<file path="config.mk">
export PLATFORM = ihp-sg13g2
export DESIGN_NAME = ftoi_seq
export DESIGN_NICKNAME = d
export VERILOG_FILES = /design/src/rtl/ftoi_seq.sv
export SDC_FILE = /design/constraint.sdc
export NUM_CORES = 1
export LEC_CHECK = 0
export ABC_CLOCK_PERIOD_IN_PS = 3000
export BUFFER_PORTS_ARGS = -buffer_cell sg13g2_buf_2
export CORE_MARGIN = 20
export CORE_UTILIZATION = 24
export CTS_BUF_LIST = sg13g2_buf_8
export CTS_CLUSTER_DIAMETER = 200
export CTS_CLUSTER_SIZE = 4
export DETAILED_ROUTE_END_ITERATION = 10
export PLACE_DENSITY = 0.5
export SKIP_CTS_REPAIR_TIMING = 1
export SLEW_MARGIN = 10
export SYNTH_ARGS = -nofsm -noshare
export SYNTH_HDL_FRONTEND = slang
export SYNTH_SLANG_ARGS = --single-unit
</file>
<file path="constraint.sdc">
create_clock -name clk -period 3 [get_ports clk]
set_input_delay 0.9 -clock clk [delete_from_list [all_inputs] [get_ports clk]]
set_output_delay 0.9 -clock clk [all_outputs]
set_load 0.01 [all_outputs]
</file>
<file path="src/rtl/ftoi_seq.sv">
// Multi-cycle IEEE-754 single to signed int32 converter, nearest/ties-away.
// Define FTOI_FLOOR_EN to add a per-op floor (round toward -inf) select.
module ftoi_seq (
  input  logic        clk,
  input  logic        rst,
  input  logic        order,
`ifdef FTOI_FLOOR_EN
  input  logic        floor,
`endif
  input  logic [31:0] rs1,
  output logic        accepted,
  output logic        done,
  output logic [31:0] rd
);

  typedef enum logic [1:0] {
    S_IDLE,
    S_SHIFT,
    S_ROUND,
    S_DONE
  } state_t;

`ifdef FTOI_FLOOR_EN
  localparam int FW = 24;
`else
  localparam int FW = 1;
`endif

  state_t        r_state;
  state_t        w_next;
  logic [31:0]   r_op;
  logic [31:0]   r_rd;
  logic [30:0]   r_mag;
  logic          r_sign;
  logic          r_sat;
  logic          r_guard;

  logic [7:0]    w_e;
  logic [23:0]   w_m;
  logic          w_nan;
  logic [2:0]    w_lsh;
  logic [4:0]    w_ramt;
  logic [30:0]   w_lmag;
  logic [23+FW:0] w_rsh;
  logic          w_sat;
  logic [30:0]   w_mag;
  logic          w_guard;
  logic          w_inc;
  logic [31:0]   w_rmag;
  logic [31:0]   w_res;

`ifdef FTOI_FLOOR_EN
  logic          r_floor;
  logic          r_sticky;
  logic          w_sticky;
`endif

  assign accepted = (r_state == S_IDLE) && order;
  assign done     = (r_state == S_DONE);
  assign rd       = r_rd;

  always_comb begin
    w_next = r_state;
    unique case (r_state)
      S_IDLE:  if (order) w_next = S_SHIFT;
      S_SHIFT: w_next = S_ROUND;
      S_ROUND: w_next = S_DONE;
      S_DONE:  w_next = S_IDLE;
      default: w_next = S_IDLE;
    endcase
  end

  assign w_e    = r_op[30:23];
  assign w_m    = {|w_e, r_op[22:0]};
  assign w_nan  = (w_e == 8'hFF) && (r_op[22:0] != 23'd0);
  // Low bits of (e-150) and (150-e); only used inside their valid ranges.
  assign w_lsh  = w_e[2:0] - 3'd6;
  assign w_ramt = 5'd22 - w_e[4:0];
  assign w_lmag = {7'd0, w_m} << w_lsh;
  assign w_rsh  = {w_m, {FW{1'b0}}} >> w_ramt;

  always_comb begin
    w_sat   = 1'b0;
    w_mag   = '0;
    w_guard = 1'b0;
`ifdef FTOI_FLOOR_EN
    w_sticky = 1'b0;
`endif
    if (w_nan || w_e >= 8'd158) begin
      w_sat = 1'b1;
    end else if (w_e >= 8'd150) begin
      w_mag = w_lmag;
    end else if (w_e >= 8'd126) begin
      w_mag   = {7'd0, w_rsh[23+FW:FW]};
      w_guard = w_rsh[FW-1];
`ifdef FTOI_FLOOR_EN
      w_sticky = |w_rsh[FW-2:0];
`endif
    end else begin
`ifdef FTOI_FLOOR_EN
      w_sticky = |r_op[30:0];
`endif
    end
  end

`ifdef FTOI_FLOOR_EN
  assign w_inc = r_floor ? (r_sign & (r_guard | r_sticky)) : r_guard;
`else
  assign w_inc = r_guard;
`endif

  assign w_rmag = {1'b0, r_mag} + {31'd0, w_inc};

  always_comb begin
    w_res = r_sign ? (~w_rmag + 32'd1) : w_rmag;
    if (r_sat) w_res = r_sign ? 32'h8000_0000 : 32'h7FFF_FFFF;
  end

  always_ff @(posedge clk) begin
    if (rst) begin
      r_state <= S_IDLE;
      r_rd    <= 32'h0;
    end else begin
      r_state <= w_next;
      if (r_state == S_ROUND) r_rd <= w_res;
    end
  end

  always_ff @(posedge clk) begin
    if (accepted) begin
      r_op <= rs1;
`ifdef FTOI_FLOOR_EN
      r_floor <= floor;
`endif
    end
    if (r_state == S_SHIFT) begin
      // NaN saturates positive regardless of its sign bit.
      r_sign  <= r_op[31] & ~w_nan;
      r_sat   <= w_sat;
      r_mag   <= w_mag;
      r_guard <= w_guard;
`ifdef FTOI_FLOOR_EN
      r_sticky <= w_sticky;
`endif
    end
  end

endmodule
</file>
---- Yosys cells after proc, flatten, opt, wreduce, memory -nomap -nowiden ----
Cells that the tools add are included.
cells by class
  add/sub/neg operators ................... 4
  $lt $le $gt $ge ......................... 3
  equality and inequality tests ........... 5
  shift operators ......................... 2
  mux-type cells .......................... 8
  bitwise gates (word level) .............. 4
  reduce and logical (&&, ||, !) cells .... 7
operators with widths
  operator                                                                count
  32-bit two-way mux                                                      3
  31-bit by 1-bit adder with 32-bit output                                1
  32-bit by 1-bit adder with 32-bit output (second input constant)        1
  32-bit inverter                                                         1
  31-bit two-way mux                                                      1
  24-bit by 3-bit left shift with 31-bit output                           1
  25-bit by 5-bit right shift with 25-bit output                          1
  24-bit two-way mux                                                      1
  23-bit nonzero test                                                     1
  8-bit >= comparator (second input constant)                             2
  8-bit equality test (second input constant)                             1
  8-bit by 7-bit >= comparator with 1-bit output (second input constant)  1
  2-bit one-hot mux with 4 select lines                                   1
  8-bit OR reduction                                                      1
  5-bit subtractor (first input constant)                                 1
  2-bit equality test (second input constant)                             2
  3-bit OR reduction                                                      1
  3-bit subtractor (second input constant)                                1
  2-bit by 1-bit equality test with 1-bit output (second input constant)  1
  1-bit logical AND                                                       2
  2-bit logical NOT                                                       1
  2-bit two-way mux                                                       1
  2-bit inequality test (second input constant)                           1
  1-bit inverter                                                          2
  3 further kinds                                                         3
storage, ports and cells
  flip-flop bits (word level) ............. 100

---- Depth between registers and ports, before layout ----
Gate-level depths: netlist of run 1.
  depth after elaboration ................. 5
  mapped depth ............................ 13
  mapped depth without buffers ............ 8

---- Worst setup path after synthesis of run 1 ----
OpenSTA, ideal clock, no wires.
  path type ............................... input-to-output
  from .................................... input order
  to ...................................... output accepted
  arrival ................................. 1.399 ns
  required time ........................... 2.100 ns
  slack ................................... 0.701 ns
  cell stages on the path ................. 4
  cells stage by stage .................... inv_1 nor3_1 buf_1 buf_1
between the ends
  word-level cells in the longest chain between the ends .. 1
RTL lines
  what               line  source
  start, declared    6     input logic order,
  1-bit logical AND  58    assign accepted = (r_state == S_IDLE) && order;
  end, declared      11    output logic accepted,
Every way passes these cells.

---- Worst setup path after layout of run 1 ----
Ends and elaborated chain as after synthesis.

==> flow_summary.toml, run 1 <==
[sta]
worst_slew_pin_slew_ns = 0.4809
fin_tns_setup_ns = 0
hold_viol_final = 0
fin_crit_ns = 2.271
skew_ns = 0.007275
fin_ws_ns = 0.7286
fin_crit_sh = 0.7571
setup_violations = 0
drv_fanout = 1
relSlewSlack = 0.8082
fmax_mhz = 440.3
rsz0062_at_grt = "no"
drv_slew = 0

[global_routing]
gr-total-overflow = 0
grt_max_degree = 17
antenna_found_initial = 0
grtUsageTotal = 0.05374
grt_pass1_wl_microns = 51620
grt_pass1_vias = 7990

[finish]
area_growth_pct = 9.497
insertedDiodeCount = 0
drive_above_1_share = 0.07585
nets = 1238
final_area_sq_um = 16040

[power_and_ir_drop]
swShare = 0.3327
irDropWorstVdd_v = 0.009610
seqPwrFrac = 0.446
pwr-share-clk = 0.164
power_frac_comb = 0.390
cellLeakagePower_nw = 2764
internal-power_mw = 3.311
finalPower_mw = 4.966
p_sw_mw = 1.652
power.density_nw_per_um2 = 309.5

[routing]
firstDrtPassIters = 5
postRouteAntennaNets = 0
wl_metal2_microns = 14990
via_per_inst = 6.354
wl_metal3_microns = 17740
wl_metal4_microns = 920
drt-initial-drc-count = 470
totalWireLength_microns = 33660
num_vias = 7707
post-route-drc-count = 0
wl_per_cell_microns = 27.75

[logic_synthesis]
yosys.cell_types.count = 35
ys_warn_count = 1
yosysSeqAreaShare = 0.3344
yosysTopAreaCellShare = 0.3344
yosysMostFrequentCell = "nand2_1"
synth_area_leaders = "dfrbpq_1 33%, mux2_1 11%, a21oi_1 5.7%, nand2_1 5.5%, o21ai_1 5.1%"
yosys_register_bits = 100
synth_cells = 1039
synth_top_flop_cell = "dfrbpq_1"
synth_top_area_cell = "dfrbpq_1"
syn-cell-area_sq_um = 14650
synthTopCellsByCount = "111 x nand2_1, 100 x dfrbpq_1, 92 x a21oi_1, 88 x mux2_1, 84 x buf_1"
syn_avg_cell_area_sq_um = 14.10

[cts]
h-tree-depth = 4
cts_tree = "done"
clockBufferDepth = 2
root_buffer = "buf_8"
numCtsBuffers = 17
clk_latency_ns = 0.24
clock-sinks = 100
path_clk_slew_ns = 0.03

[worst_setup_path]
cpPeakStageDelay_ns = 0.22
cp-end-kind = "output port"
path_depth = 4
crit_family = "buffers and inverters"
cp_cell_sequence = "buf_2 -> inv_1 -> nor3_1 -> buf_2"
crit_fanout = 2
rrSetupSlack_ns = 0.78
start_kind = "input pin"
slowest_stage = "nor3_1"
critPathBufInv = 3
r2r_start = "r_mag[5]"
rr_endpoint = "rd[24]"
timing.critical_path.mode_cell = "buf_2"
r2r_cells = 8
critical_path_arrival_ns = 1.37
required_ns = 2.10
criticalPathCategory = "input pin to output port"
endpoint = "accepted"
cp-startpoint = "order"

[worst_hold_path]
min_from = "rd[17]"
hp-class = "flop to flop"

[die]
die_area_sq_um = 82420
die_x_microns = 287.1
start_util = 0.2455
core_sq_um = 59690
die_y_microns = 287.1
n_tap_cell = 0
num_rows = 64
io_pins = 69

[run]
drv_cap = 0

[status]
failed_checks = "max-fanout violations"
status = "finished with violations"

[place]
dp_hpwl_microns = 27030
port_buffers = 68
gp_congestion = 0.5007
pre_cts_slack_ns = 0.6011
post_dp_cell_area_sq_um = 15580
[kinds of logic (layout without fill, tap and decap cells)]
group                  after synthesis  count (layout)  share of synthesized area
other                                1             100                  0.0004953
AND/OR/NAND/NOR                    403             403                     0.2448
flip-flops                         100             100                     0.3344
buffers and inverters              156             231                    0.09003
AO/OA/AOI/OAI                      255             255                     0.1760
XOR/XNOR                            30              30                    0.02972
multiplexers                        94              94                     0.1246
[worst register-to-register path: cells and delay by family (launching register included)]
kind | cells | stage delay, ns
compound gates | 3 | 0.63
xor+xnor | 1 | 0.20
flops | 1 | 0.25
simple gates | 4 | 1.01
[metrics by stage]
step | hold slack, ns | std cells | utilization
finish | 0.2926 | 1213 | 0.2688
global route | 0.3097 | 1213 | 0.2688
CTS | 0.2978 | 1213 | 0.2688
detailed placement | 0.2877 | 1184 | 0.2610
global placement | 0.2834 | 1184 | 0.2610
floorplan | 0.2719 | 1138 | -
[routing by layer]
metal | part of all wire | track usage
Metal3 | 0.53 | 0.1021
Metal2 | 0.45 | 0.1132
Metal4 | 0.027 | 0.00005250
Metal5 | 0 | 0
[power groups by stage]
stage | clock [mW] | combinational [mW] | sequential, mW
2_1_floorplan | 0 | 1.55 | 2.14
3_3_place_gp | 0 | 1.91 | 2.24
3_5_place_dp | 0 | 1.91 | 2.24
4_1_cts | 0.840 | 1.92 | 2.22
5_1_grt | 0.900 | 2.12 | 2.25
6_report | 0.816 | 1.93 | 2.22
[how the worst min path moves through the flow]
stage               cells past startpoint  endpoint  slack (ns)
CTS                                     2    rd[17]        0.30
finish                                  2    rd[17]        0.29
detailed placement                      2    rd[15]        0.29
global placement                        2    rd[15]        0.28
global route                            2     rd[4]        0.31
floorplan                               2    r_sign        0.27
[state kept, by name, summed over array words and instances (netlist names)]
signal,flops
r_mag,31
r_sign,1
r_op,32
r_guard,1
r_sat,1
r_state,2
rd,32
[cell type report]
| type | instances | area [sq um] |
|---|---|---|
| Clock buffer | 17 | 401.0 |
| Clock inverter | 12 | 65.32 |
| Fill cell | 4191 | 43640 |
| Inverter | 35 | 190.5 |
| Multi-Input combinational cell | 782 | 8428 |
| Sequential cell | 100 | 4899 |
| Tie cell | 100 | 725.8 |
| Timing Repair Buffer | 167 | 1335 |
[cells in the final DEF (no fill, tap or decap), types with 27 or more instances in the layout]
cell type  count
nand2_1      111
dfrbpq_1     100
tiehi        100
buf_1         99
a21oi_1       92
mux2_1        88
o21ai_1       82
buf_2         68
nor2_1        67
inv_1         47
nor3_1        45
a22oi_1       39
nand3_1       27
(Power assumes the default switching activity.)
==> inputs of run 2 (changes only) <==
--- a/config.mk
+++ b/config.mk
@@ -5,7 +5,7 @@
 export SDC_FILE = /design/constraint.sdc
 export NUM_CORES = 1
 export LEC_CHECK = 0
-export ABC_CLOCK_PERIOD_IN_PS = 3000
+export ABC_CLOCK_PERIOD_IN_PS = 2100
 export BUFFER_PORTS_ARGS = -buffer_cell sg13g2_buf_2
 export CORE_MARGIN = 20
 export CORE_UTILIZATION = 24
==> constraint.sdc (replaced) <==
create_clock -name clk -period 2.1 [get_ports clk]
set_input_delay 0.63 -clock clk [delete_from_list [all_inputs] [get_ports clk]]
set_output_delay 0.63 -clock clk [all_outputs]
set_load 0.01 [all_outputs]
==> flow_summary.toml, run 2 (synthesis gave the netlist of run 1 again) <==
[finish]
utilization = 0.2724
final_area_sq_um = 16260
regArea_sq_um = 4899
final_common_cell = "nand2_1"
fill_cells = 4203
nets = 1260
area_growth_pct = 10.97
final_cell_mix = "111 x nand2_1, 108 x buf_1, 100 x dfrbpq_1, 100 x tiehi, 92 x a21oi_1"
multi_input_area_sq_um = 8430
drive_above_1_share = 0.08583
insertedDiodeCount = 0

[cts]
cts_tree = "done"
clock-sinks = 100
h-tree-depth = 4
clk_latency_ns = 0.25
clockBufferDepth = 2
numCtsBuffers = 17
path_clk_slew_ns = 0.04
root_buffer = "buf_8"

[die]
die_y_microns = 287.1
die_x_microns = 287.1
die_area_sq_um = 82420
n_tap_cell = 0
core_sq_um = 59690
start_util = 0.2455
num_rows = 64
io_pins = 69

[sta]
relSlewSlack = 0.8020
fin_crit_ns = 1.934
drv_slew = 0
fin_crit_sh = 0.9210
drv_fanout = 1
fmax_mhz = 517.0
setup_violations = 0
hold_viol_final = 0
worst_slew_pin_slew_ns = 0.4964
skew_ns = 0.006759
fin_tns_setup_ns = 0
rsz0062_at_grt = "no"

[routing]
drt-initial-drc-count = 450
wl_per_cell_microns = 27.56
totalWireLength_microns = 34040
postRouteAntennaNets = 0
firstDrtPassIters = 4
via_per_inst = 6.262
post-route-drc-count = 0
num_vias = 7733

[worst_setup_path]
r2r_cells = 9
critical_path_arrival_ns = 2.05
crit_fanout = 8
cp-end-kind = "flop"
rrSetupSlack_ns = 0.17
criticalPathCategory = "flop to flop"
start_kind = "flop"
required_ns = 2.21

[power_and_ir_drop]
irDropWorstVdd_v = 0.007411
power_frac_comb = 0.395
pwr-share-clk = 0.162
swShare = 0.3295
internal-power_mw = 4.781
p_sw_mw = 2.351
finalPower_mw = 7.135
seqPwrFrac = 0.443
cellLeakagePower_nw = 2752
power.density_nw_per_um2 = 438.8

[place]
post_dp_cell_area_sq_um = 15770
dp_hpwl_microns = 27520
gp_congestion = 0.5085
port_buffers = 68

[global_routing]
grt_pass1_wl_microns = 52550
grt_pass1_vias = 8156
grt_max_degree = 17
grtUsageTotal = 0.05528
antenna_found_initial = 0
gr-total-overflow = 0

[worst_hold_path]
hp-class = "flop to flop"
worstHoldPathCells = 2

[status]
status = "finished with violations"
failed_checks = "max-fanout violations"

[run]
drv_cap = 0
-- run 2: cell types whose count changed in the layout (fill, tap and decap cells not counted) --
cell / delta
buf_2: +9
buf_8: +1
and4_2: +1
buf_4: +3
and4_1: -1
buf_1: +9
-- run 2: critical path, stage by stage (launching register included) --
cell and delay [ns]:
dfrbpq_1 0.27, and4_1 0.30, and2_1 0.22, buf_1 0.15, nand4_1 0.18, xnor2_1 0.17, nor3_2 0.18, nand2_1 0.09
a221oi_1 0.15, a221oi_1 0.09
-- run 2: area by class of cell --
class	count	area share
tie cells	100	0.04463
inverters	35	0.01172
flip-flops and latches	100	0.3013
clock buffers	17	0.02466
multi-input cells	782	0.5184
clock inverters	12	0.004017
repair buffers	189	0.09529
-- run 2: worst paths after layout --
check        startpoint     end
min               rd[0]   rd[0]
max reg2reg    r_mag[5]  rd[19]
max            r_mag[5]  rd[19]
min reg2reg       rd[0]   rd[0]
-- run 2: stage by stage --
stage / setup WS (ns) / hold slack [ns] / instances
after floorplan: 0.3413 / 0.2719 / 1138
after global placement: 0.1496 / 0.2854 / 1204
after detailed placement: 0.06898 / 0.2863 / 1204
after CTS: 0.05397 / 0.2958 / 1233
after global routing: 0.0003497 / 0.3080 / 1235
final: 0.1659 / 0.2897 / 1235
-- run 2: layer usage --
metal / share of wire / GRT usage / vias to the layer above / wire length (microns)
Metal5: 0.000059 / 0 / - / 2
Metal1: - / - / 3999 / -
Metal2: 0.44 / 0.1163 / 3573 / 15080
Metal4: 0.029 / 0.001103 / 2 / 1001
Metal3: 0.53 / 0.1043 / 159 / 17950
-- run 2: power by group through the flow --
stage               registers [mW]  clock network [mW]  logic (mW)
floorplan                     3.05                   0        2.22
global placement              3.19                   0        2.79
detailed placement            3.20                   0        2.78
CTS                           3.17                1.20        2.79
global route                  3.20                1.28        3.13
finish                        3.16                1.16        2.82
==> inputs of run 3 (changes only) <==
--- a/config.mk
+++ b/config.mk
@@ -5,7 +5,7 @@
 export SDC_FILE = /design/constraint.sdc
 export NUM_CORES = 1
 export LEC_CHECK = 0
-export ABC_CLOCK_PERIOD_IN_PS = 2100
+export ABC_CLOCK_PERIOD_IN_PS = 2150
 export BUFFER_PORTS_ARGS = -buffer_cell sg13g2_buf_2
 export CORE_MARGIN = 20
 export CORE_UTILIZATION = 24
@@ -13,7 +13,7 @@
 export CTS_CLUSTER_DIAMETER = 200
 export CTS_CLUSTER_SIZE = 4
 export DETAILED_ROUTE_END_ITERATION = 10
-export PLACE_DENSITY = 0.5
+export PLACE_DENSITY = 0.4
 export SKIP_CTS_REPAIR_TIMING = 1
 export SLEW_MARGIN = 10
 export SYNTH_ARGS = -nofsm -noshare
==> constraint.sdc (replaced) <==
create_clock -name clk -period 2.15 [get_ports clk]
set_input_delay 0.645 -clock clk [delete_from_list [all_inputs] [get_ports clk]]
set_output_delay 0.645 -clock clk [all_outputs]
set_load 0.01 [all_outputs]
==> flow_summary.toml, run 3 (synthesis gave the netlist of run 1 again) <==
[routing]
totalWireLength_microns = 36660
post-route-drc-count = 0
firstDrtPassIters = 5
num_vias = 7716
postRouteAntennaNets = 0
wl_per_cell_microns = 29.73
via_per_inst = 6.258
drt-initial-drc-count = 430

[worst_setup_path]
cpPeakStageDelay_ns = 0.39
required_ns = 2.26
cp_cell_sequence = "and4_1 -> nand2_2 -> nor4_2 -> and4_1 -> xnor2_1 -> inv_1 -> a221oi_1 -> a221oi_1"
endpoint = "rd[31]"
critPathBufInv = 1
r2r_start = "r_mag[5]"
r2r_cells = 8
criticalPathCategory = "flop to flop"
rr_endpoint = "rd[31]"
path_depth = 8
critical_path_arrival_ns = 2.07
cp-startpoint = "r_mag[5]"
slowest_stage = "nor4_2"
rrSetupSlack_ns = 0.19
crit_family = "simple AND/OR/NAND/NOR gates"
cp-end-kind = "flop"
start_kind = "flop"
crit_fanout = 8

[sta]
hold_viol_final = 0
fin_tns_setup_ns = 0
skew_ns = 0.006812
drv_fanout = 1
setup_violations = 0
holdWs_ns = 0.2898
fmax_mhz = 511.4
rsz0062_at_grt = "no"
drv_slew = 0
fin_crit_sh = 0.9094
worst_slew_pin_slew_ns = 0.4618
fin_crit_ns = 1.955
relSlewSlack = 0.8158

[die]
n_tap_cell = 0
num_rows = 64
core_sq_um = 59690
die_y_microns = 287.1
io_pins = 69
start_util = 0.2455
die_area_sq_um = 82420
die_x_microns = 287.1

[global_routing]
gr-total-overflow = 0
grtUsageTotal = 0.05932
grt_pass1_wl_microns = 55560
antenna_found_initial = 0
grt_max_degree = 17
grt_pass1_vias = 8082

[finish]
final_area_sq_um = 16230
nets = 1258
drive_above_1_share = 0.08516
fill_cells = 4218
final_cell_mix = "111 x nand2_1, 107 x buf_1, 100 x dfrbpq_1, 100 x tiehi, 92 x a21oi_1"
insertedDiodeCount = 0
final_common_cell = "nand2_1"
area_growth_pct = 10.78

[cts]
cts_tree = "done"
clk_latency_ns = 0.24
h-tree-depth = 4
clock-sinks = 100
clockBufferDepth = 2
numCtsBuffers = 17
root_buffer = "buf_8"
path_clk_slew_ns = 0.04

[place]
post_dp_cell_area_sq_um = 15750
dp_hpwl_microns = 29800
gp_congestion = 0.4856
port_buffers = 68

[status]
status = "finished with violations"
failed_checks = "max-fanout violations"

[power_and_ir_drop]
irDropWorstVdd_v = 0.004630
power.density_nw_per_um2 = 431.5
cellLeakagePower_nw = 2749

[run]
drv_cap = 0

[worst_hold_path]
hp-class = "flop to flop"
[run 3: cell types whose count changed in the layout (fill, tap and decap cells not counted)]
| cell | delta |
|---|---|
| buf_4 | -2 |
| buf_1 | -1 |
| buf_2 | +1 |
[run 3: stage by stage]
step / power, mW / utilization / cells / worst slack [ns]
floorplan: 5.149 / - / 1138 / 0.3613
global placement: 5.928 / 0.2640 / 1203 / 0.2389
detailed placement: 5.908 / 0.2640 / 1203 / 0.1838
CTS: 7.076 / 0.2718 / 1232 / 0.1654
global route: 7.480 / 0.2720 / 1233 / 0.003869
finish: 7.006 / 0.2720 / 1233 / 0.1948
[run 3: cell type report]
class	instances	area, sq um	area share
Sequential cell	100	4899	0.3018
Multi-Input combinational cell	782	8430	0.5193
Timing Repair Buffer	187	1522	0.09377
Inverter	35	190.5	0.01174
Clock inverter	12	65.32	0.004024
Clock buffer	17	401.0	0.02470
Tie cell	100	725.8	0.04471
[run 3: where the power goes]
group / internal [mW] / switching, mW / total (mW)
Combinational: 1.19 / 1.59 / 2.78
Sequential: 2.87 / 0.224 / 3.10
Clock: 0.595 / 0.534 / 1.13
Total: 4.65 / 2.35 / 7.01
[run 3: how the worst min path moves through the flow]
| stage | start | end | slack (ns) | cells after the start |
|---|---|---|---|---|
| floorplan | r_op[31] | r_sign | 0.27 | 2 |
| global placement | rd[12] | rd[12] | 0.28 | 2 |
| detailed placement | rd[17] | rd[17] | 0.28 | 2 |
| CTS | rd[17] | rd[17] | 0.29 | 2 |
| global route | rd[17] | rd[17] | 0.31 | 2 |
| finish | rd[27] | rd[27] | 0.29 | 2 |
[run 3: worst min-delay path, cell delays in order (launching register included)]
cell	delay (ns)
dfrbpq_1	0.18
nand2_1	0.03
a21oi_1	0.05
[run 3: routing by layer]
metal / wire [microns] / vias to the layer above / global-route usage
Metal5: 40 / - / 0
Metal4: 982 / 2 / 0.0003675
Metal3: 17860 / 121 / 0.1048
Metal2: 17780 / 3602 / 0.1348
Metal1: - / 3991 / -
